### src/rtl/wordline_encoder_64to6.sv
// Registered 64-to-6 encoder for active-low wordline vectors with valid/ready on both sides.
// Define ENC_MULTI_DRAIN_EN to drain one beat per hit; otherwise each vector yields a single beat.
module wordline_encoder_64to6 #(
   parameter int N_ADDR = 6,
   parameter int N_WL   = 64
) (
   input  logic              clk,
   input  logic              rst,
   input  logic              in_valid,
   output logic              in_ready,
   input  logic [N_WL-1:0]   in_wordline,
   output logic              out_valid,
   input  logic              out_ready,
   output logic [N_ADDR-1:0] out_addr,
   output logic              out_last,
   output logic              out_empty,
   output logic [N_ADDR:0]   out_hits
);

   typedef enum logic {IDLE, DRAIN} state_t;

   state_t          state, state_nxt;
   logic            vld_p1;
   logic            beat;
   logic            accept;
   logic            last_c;
   logic            empty_p1;
   logic [N_ADDR:0] hits_p1;

   function automatic logic [N_ADDR-1:0] lowest_hit(input logic [N_WL-1:0] v);
      logic [N_ADDR-1:0] r;
      r = '0;
      for (int i = N_WL - 1; i >= 0; i--) begin
         if (v[i]) r = N_ADDR'(i);
      end
      return r;
   endfunction

   function automatic logic [N_ADDR:0] hit_count(input logic [N_WL-1:0] v);
      logic [N_ADDR:0] c;
      c = '0;
      for (int i = 0; i < N_WL; i++) begin
         c = c + (N_ADDR + 1)'(v[i]);
      end
      return c;
   endfunction

   assign vld_p1 = (state == DRAIN);
   assign beat   = vld_p1 & out_ready;
   assign accept = in_valid & in_ready;

   always_ff @(posedge clk or posedge rst) begin
      if (rst) state <= IDLE;
      else     state <= state_nxt;
   end

   // A last-beat transfer frees the slot in the same cycle, so a waiting vector loads without a bubble.
   always_comb begin
      state_nxt = state;
      in_ready  = 1'b0;
      case (state)
         IDLE: begin
            in_ready = 1'b1;
            if (in_valid) state_nxt = DRAIN;
         end
         DRAIN: begin
            in_ready = out_ready & last_c;
            if (beat & last_c & ~in_valid) state_nxt = IDLE;
         end
         default: state_nxt = IDLE;
      endcase
   end

   // ---- p1: capture stage ----
   always_ff @(posedge clk or posedge rst) begin
      if (rst) begin
         hits_p1  <= '0;
         empty_p1 <= 1'b0;
      end else if (accept) begin
         hits_p1  <= hit_count(~in_wordline);
         empty_p1 <= &in_wordline;
      end
   end

`ifdef ENC_MULTI_DRAIN_EN
   logic [N_WL-1:0] pending_p1;

   // Each transfer retires the lowest pending hit: v & (v-1) clears the lowest set bit.
   always_ff @(posedge clk or posedge rst) begin
      if (rst)         pending_p1 <= '0;
      else if (accept) pending_p1 <= ~in_wordline;
      else if (beat)   pending_p1 <= pending_p1 & (pending_p1 - N_WL'(1));
   end

   assign out_addr = lowest_hit(pending_p1);
   assign last_c   = ((pending_p1 & (pending_p1 - N_WL'(1))) == '0);
`else
   logic [N_ADDR-1:0] addr_p1;

   always_ff @(posedge clk or posedge rst) begin
      if (rst)         addr_p1 <= '0;
      else if (accept) addr_p1 <= lowest_hit(~in_wordline);
   end

   assign out_addr = addr_p1;
   assign last_c   = 1'b1;
`endif

   assign out_valid = vld_p1;
   assign out_last  = vld_p1 & last_c;
   assign out_empty = empty_p1;
   assign out_hits  = hits_p1;

endmodule

### config.mk
export PLATFORM = ihp-sg13g2
export DESIGN_NAME = wordline_encoder_64to6
export DESIGN_NICKNAME = d
export VERILOG_FILES = /design/src/rtl/wordline_encoder_64to6.sv
export SDC_FILE = /design/constraint.sdc
export NUM_CORES = 1
export LEC_CHECK = 0
export BUFFER_PORTS_ARGS = -buffer_cell sg13g2_buf_2
export CELL_PAD_IN_SITES_DETAIL_PLACEMENT = 1
export CELL_PAD_IN_SITES_GLOBAL_PLACEMENT = 2
export CORE_MARGIN = 22
export CORE_UTILIZATION = 34
export CTS_CLUSTER_SIZE = 5
export DETAILED_ROUTE_END_ITERATION = 10
export HOLD_SLACK_MARGIN = 0.08
export PLACE_DENSITY = 0.81
export SLEW_MARGIN = 0
export SYNTH_ARGS = -nofsm -noshare
export SYNTH_HDL_FRONTEND = slang
export SYNTH_SLANG_ARGS = --single-unit
### constraint.sdc
create_clock -name clk -period 4 [get_ports clk]
set_input_delay 0.2 -clock clk [delete_from_list [all_inputs] [get_ports clk]]
set_output_delay 0.2 -clock clk [all_outputs]
set_load 0.01 [all_outputs]
* After elaboration in Yosys (flattened, before gate mapping) *
Index checks and enable logic that the tools add are counted.

word-level totals
  input port bits = 68
  logic and storage cells = 142
  bits in registers = 15

operators by class
  reduce and logical (&&, ||, !) cells = 1
  mux-type cells = 68
  bitwise logic cells = 6
  add/subtract/negate cells = 63

operators with widths
  cell                count
  $add A7 B1 Y7       57
  $mux W6             64
  $not A64 Y64        1
  $reduce_and A64 Y1  1
  $add A6 B1 Y7       1
  $add A5 B1 Y6       1
  $add A4 B1 Y5       1
  $add A3 B1 Y4       1
  $pmux W1 S2         2
  $add A2 B1 Y3       1
  $and A1 B1 Y1       3
  $add A1 B1 Y2       1
  $mux W1             2
  $not A1 Y1          2

* Logic depth before layout (Yosys ltp) *
  word-level depth = 65
  depth in mapped cells = 20
  depth with buffers taken out = 17

* Worst setup path after synthesis *
OpenSTA, ideal clock, no wires.

  path kind = input port to flip-flop
  start point = input port in_wordline[11]
  end point = register hits_p1[5] (netlist: out_hits[5])
  stages = 19
  library setup time = 0.120 ns
  arrival = 3.060 ns
  slack = 0.820 ns
  cells stage by stage = buf_2 -> xnor2_1 -> xnor2_1 -> a21o_1 -> buf_1 -> a221oi_1 -> nor3_1 -> xnor2_1 -> nor4_1 -> a221oi_1 -> xnor2_1 -> xor2_1 -> mux2_1 -> a21o_1 -> a22oi_1 -> nor2_1 -> a221oi_1 -> mux2_1 -> and4_1

on the way
  cells in the longest elaborated chain, start to end = 54

ends and longest elaborated chain
  element                      line  text
  start, declared              11    input logic [N_WL-1:0] in_wordline,
  $not A64 Y64                 80    hits_p1 <= hit_count(~in_wordline);
  $add A7 B1 Y7 (53 in a row)  43    c = c + (N_ADDR + 1)'(v[i]);
  end signal, assigned         80
  end, declared                28    logic [N_ADDR:0] hits_p1;

Every way passes these cells.
A chain may end at the register's enable or synchronous reset.

* Worst setup path after layout *
Same ends and word-level chain as after synthesis.

==> flow_summary.yaml <==
synthesis:
  yosys.area.top_type: "xnor2_1"
  ys_warn_count: 1
  yosys.area.top_type_share_pct: 17.7
  synth-seq-cells: 15
  synth.avg_cell_area_um2: 10.8
  seq_area_frac_synth_pct: 9.97
  synth_cell_types: 33
  syn_area_um2: 7370
  synth_top_flop_cell: "dfrbpq_1"
  synth_cells: 681
  synth_area_leaders: "xnor2_1 18%, dfrbpq_1 10%, o21ai_1 8.6%"
  syn_nets: 749
die:
  rows: 38
  dieHeight_um: 191
  coreArea_um2: 21100
  ios: 85
  die_area_um2: 36600
  start_util_pct: 34.9
  die_x_um: 191
  taps: 0
status:
  outcome: "finished, final reports clean"
grt:
  antenna_found_initial: 0
  grt_max_degree: 9
  grt_pass1_vias: 4914
  grt_pass1_wl_um: 31200
  grt_overflow: 0
  grtUsageTotal_pct: 7.15
sta:
  setup_viol: 0
  holdWs_ns: 0.249
  slew_headroom_pct: 85.2
  fin_tns_setup_ns: 0
  drv_slew: 0
  setup_ws_ns: 0.475
  period_needed_ns: 3.52
  finalHoldViolations: 0
  finalCritPeriodShare_pct: 88.1
  max_slew.worst_pin.slew_ns: 0.371
  skew_ns: 0.00314
  max_freq_mhz: 284
  rsz0062_at_grt: "false"
  drv_fanout: 0
detailed_routing:
  routedWlPerCell_um: 26.6
  routed_wirelength_um: 19700
  vias_per_cell: 6.24
  vias: 4616
  dr.pass1.iters: 4
  ant_nets: 0
  drtIter0Drc: 240
  drc: 0
setup_path:
  cp-start-kind: "primary input"
  crit_type: "in -> reg"
  path_max_fanout: 7
  startpoint: "in_wordline[11]"
  cp.arrival_ns: 3.54
  timing.rr.start: "out_valid"
  critPathRequiredTime_ns: 4.02
  end_kind: "register"
final_layout:
  syn_to_final_growth_pct: 8.84
  n_antenna_cell: 0
  final_common_cell: "xnor2_1"
  fin_util_pct: 38.0
  nNetsFinal: 809
  layout-drive-gt1-share_pct: 13.0
  num-fill-cells: 1686
  layout_common_cells: "90 x xnor2_1, 85 x buf_2, 77 x nand2_1"
clocking:
  cts_buffers: 5
  postCtsSetupRepairBufs: 0
  htreeDepth: 2
  cts_buffer_depth: 2
  clock-sinks: 15
  post_cts_resized: 0
  clock-root-buffer: "buf_8"
  path_clk_slew_ns: 0.02
  cts_tree: "done"
  insertion_delay_ns: 0.14
  cts_hold_buf: 0
flow_run:
  cap_violations: 0
min_path:
  hp-class: "in -> reg"
  min_from: "in_valid"
place:
  dp_hpwl_um: 17200
  dp_slack_ns: 0.236
  gp_congestion: 0.552
  port_buffers: 84
logic make-up (layout without fill, tap and decap cells):
logic type | after synthesis | in the layout | share of synthesized area, %
DFF | 15 | 15 | 9.97
xor gates and xnor gates | 110 | 110 | 21.7
buffers and inverters | 80 | 139 | 7.38
and+or+nand+nor | 303 | 303 | 36.5
muxes | 6 | 6 | 1.48
AOI/OAI and AO/OA | 167 | 167 | 23.1
synthesized netlist by cell type, drive strengths merged (15+ instances only):
master / count
xnor2: 90
nand2: 78
o21ai: 70
a21oi: 50
nor2: 50
buf: 48
and2: 37
inv: 32
or2: 28
a21o: 22
nand4: 22
xor2: 20
nand3: 18
a221oi: 15
dfrbpq: 15
nand2b: 15
worst paths after layout:
check / end / cells past startpoint / slack, ns
max in group asynchronous: out_addr[4] / 3 / 3.26
min: out_valid / 2 / 0.25
min reg2reg: out_hits[1] / 2 / 0.28
max: out_hits[5] / 18 / 0.48
max reg2reg: out_hits[5] / 6 / 2.92
min in group asynchronous: out_hits[0] / 2 / 0.43
flip-flops by register name (all words and copies together), names as in the netlist:
name and cells:
out_addr 6, out_hits 7, out_empty 1, out_valid 1
area by class of cell:
type	count	area [um2]	share of cell area (%)
repair buffers	101	887	11.1
clock buffers	5	118	1.47
clock inverters	1	5.44	0.0678
inverters	32	174	2.17
flip-flops and latches	15	735	9.16
multi-input cells	586	6100	76.1
per-stage QoR:
step,area [um2],cells
after floorplan,7370,681
after global placement,7890,734
after detailed placement,7890,734
after CTS,8010,740
after global routing,8020,740
final,8020,740
critical path: stages:
cell      delay, ns
buf_2          0.09
xnor2_1        0.11
xnor2_1        0.22
a21o_1         0.25
a221oi_1       0.10
nor3_1         0.24
xnor2_1        0.27
a21o_1         0.16
a221oi_1       0.23
xnor2_1        0.20
xor2_1         0.28
mux2_1         0.22
a21o_1         0.12
a22oi_1        0.18
nor2_1         0.07
a221oi_1       0.29
mux2_1         0.18
and4_1         0.15
per-layer routing:
metal,GRT usage (%),routed length [um]
Metal5,0,0
Metal4,0,259
Metal3,11.1,8830
Metal2,18.3,10600
Power is left out: the tool's default activity adds up to more than one toggle a clock period on the data nets, which glitch-free logic cannot reach.
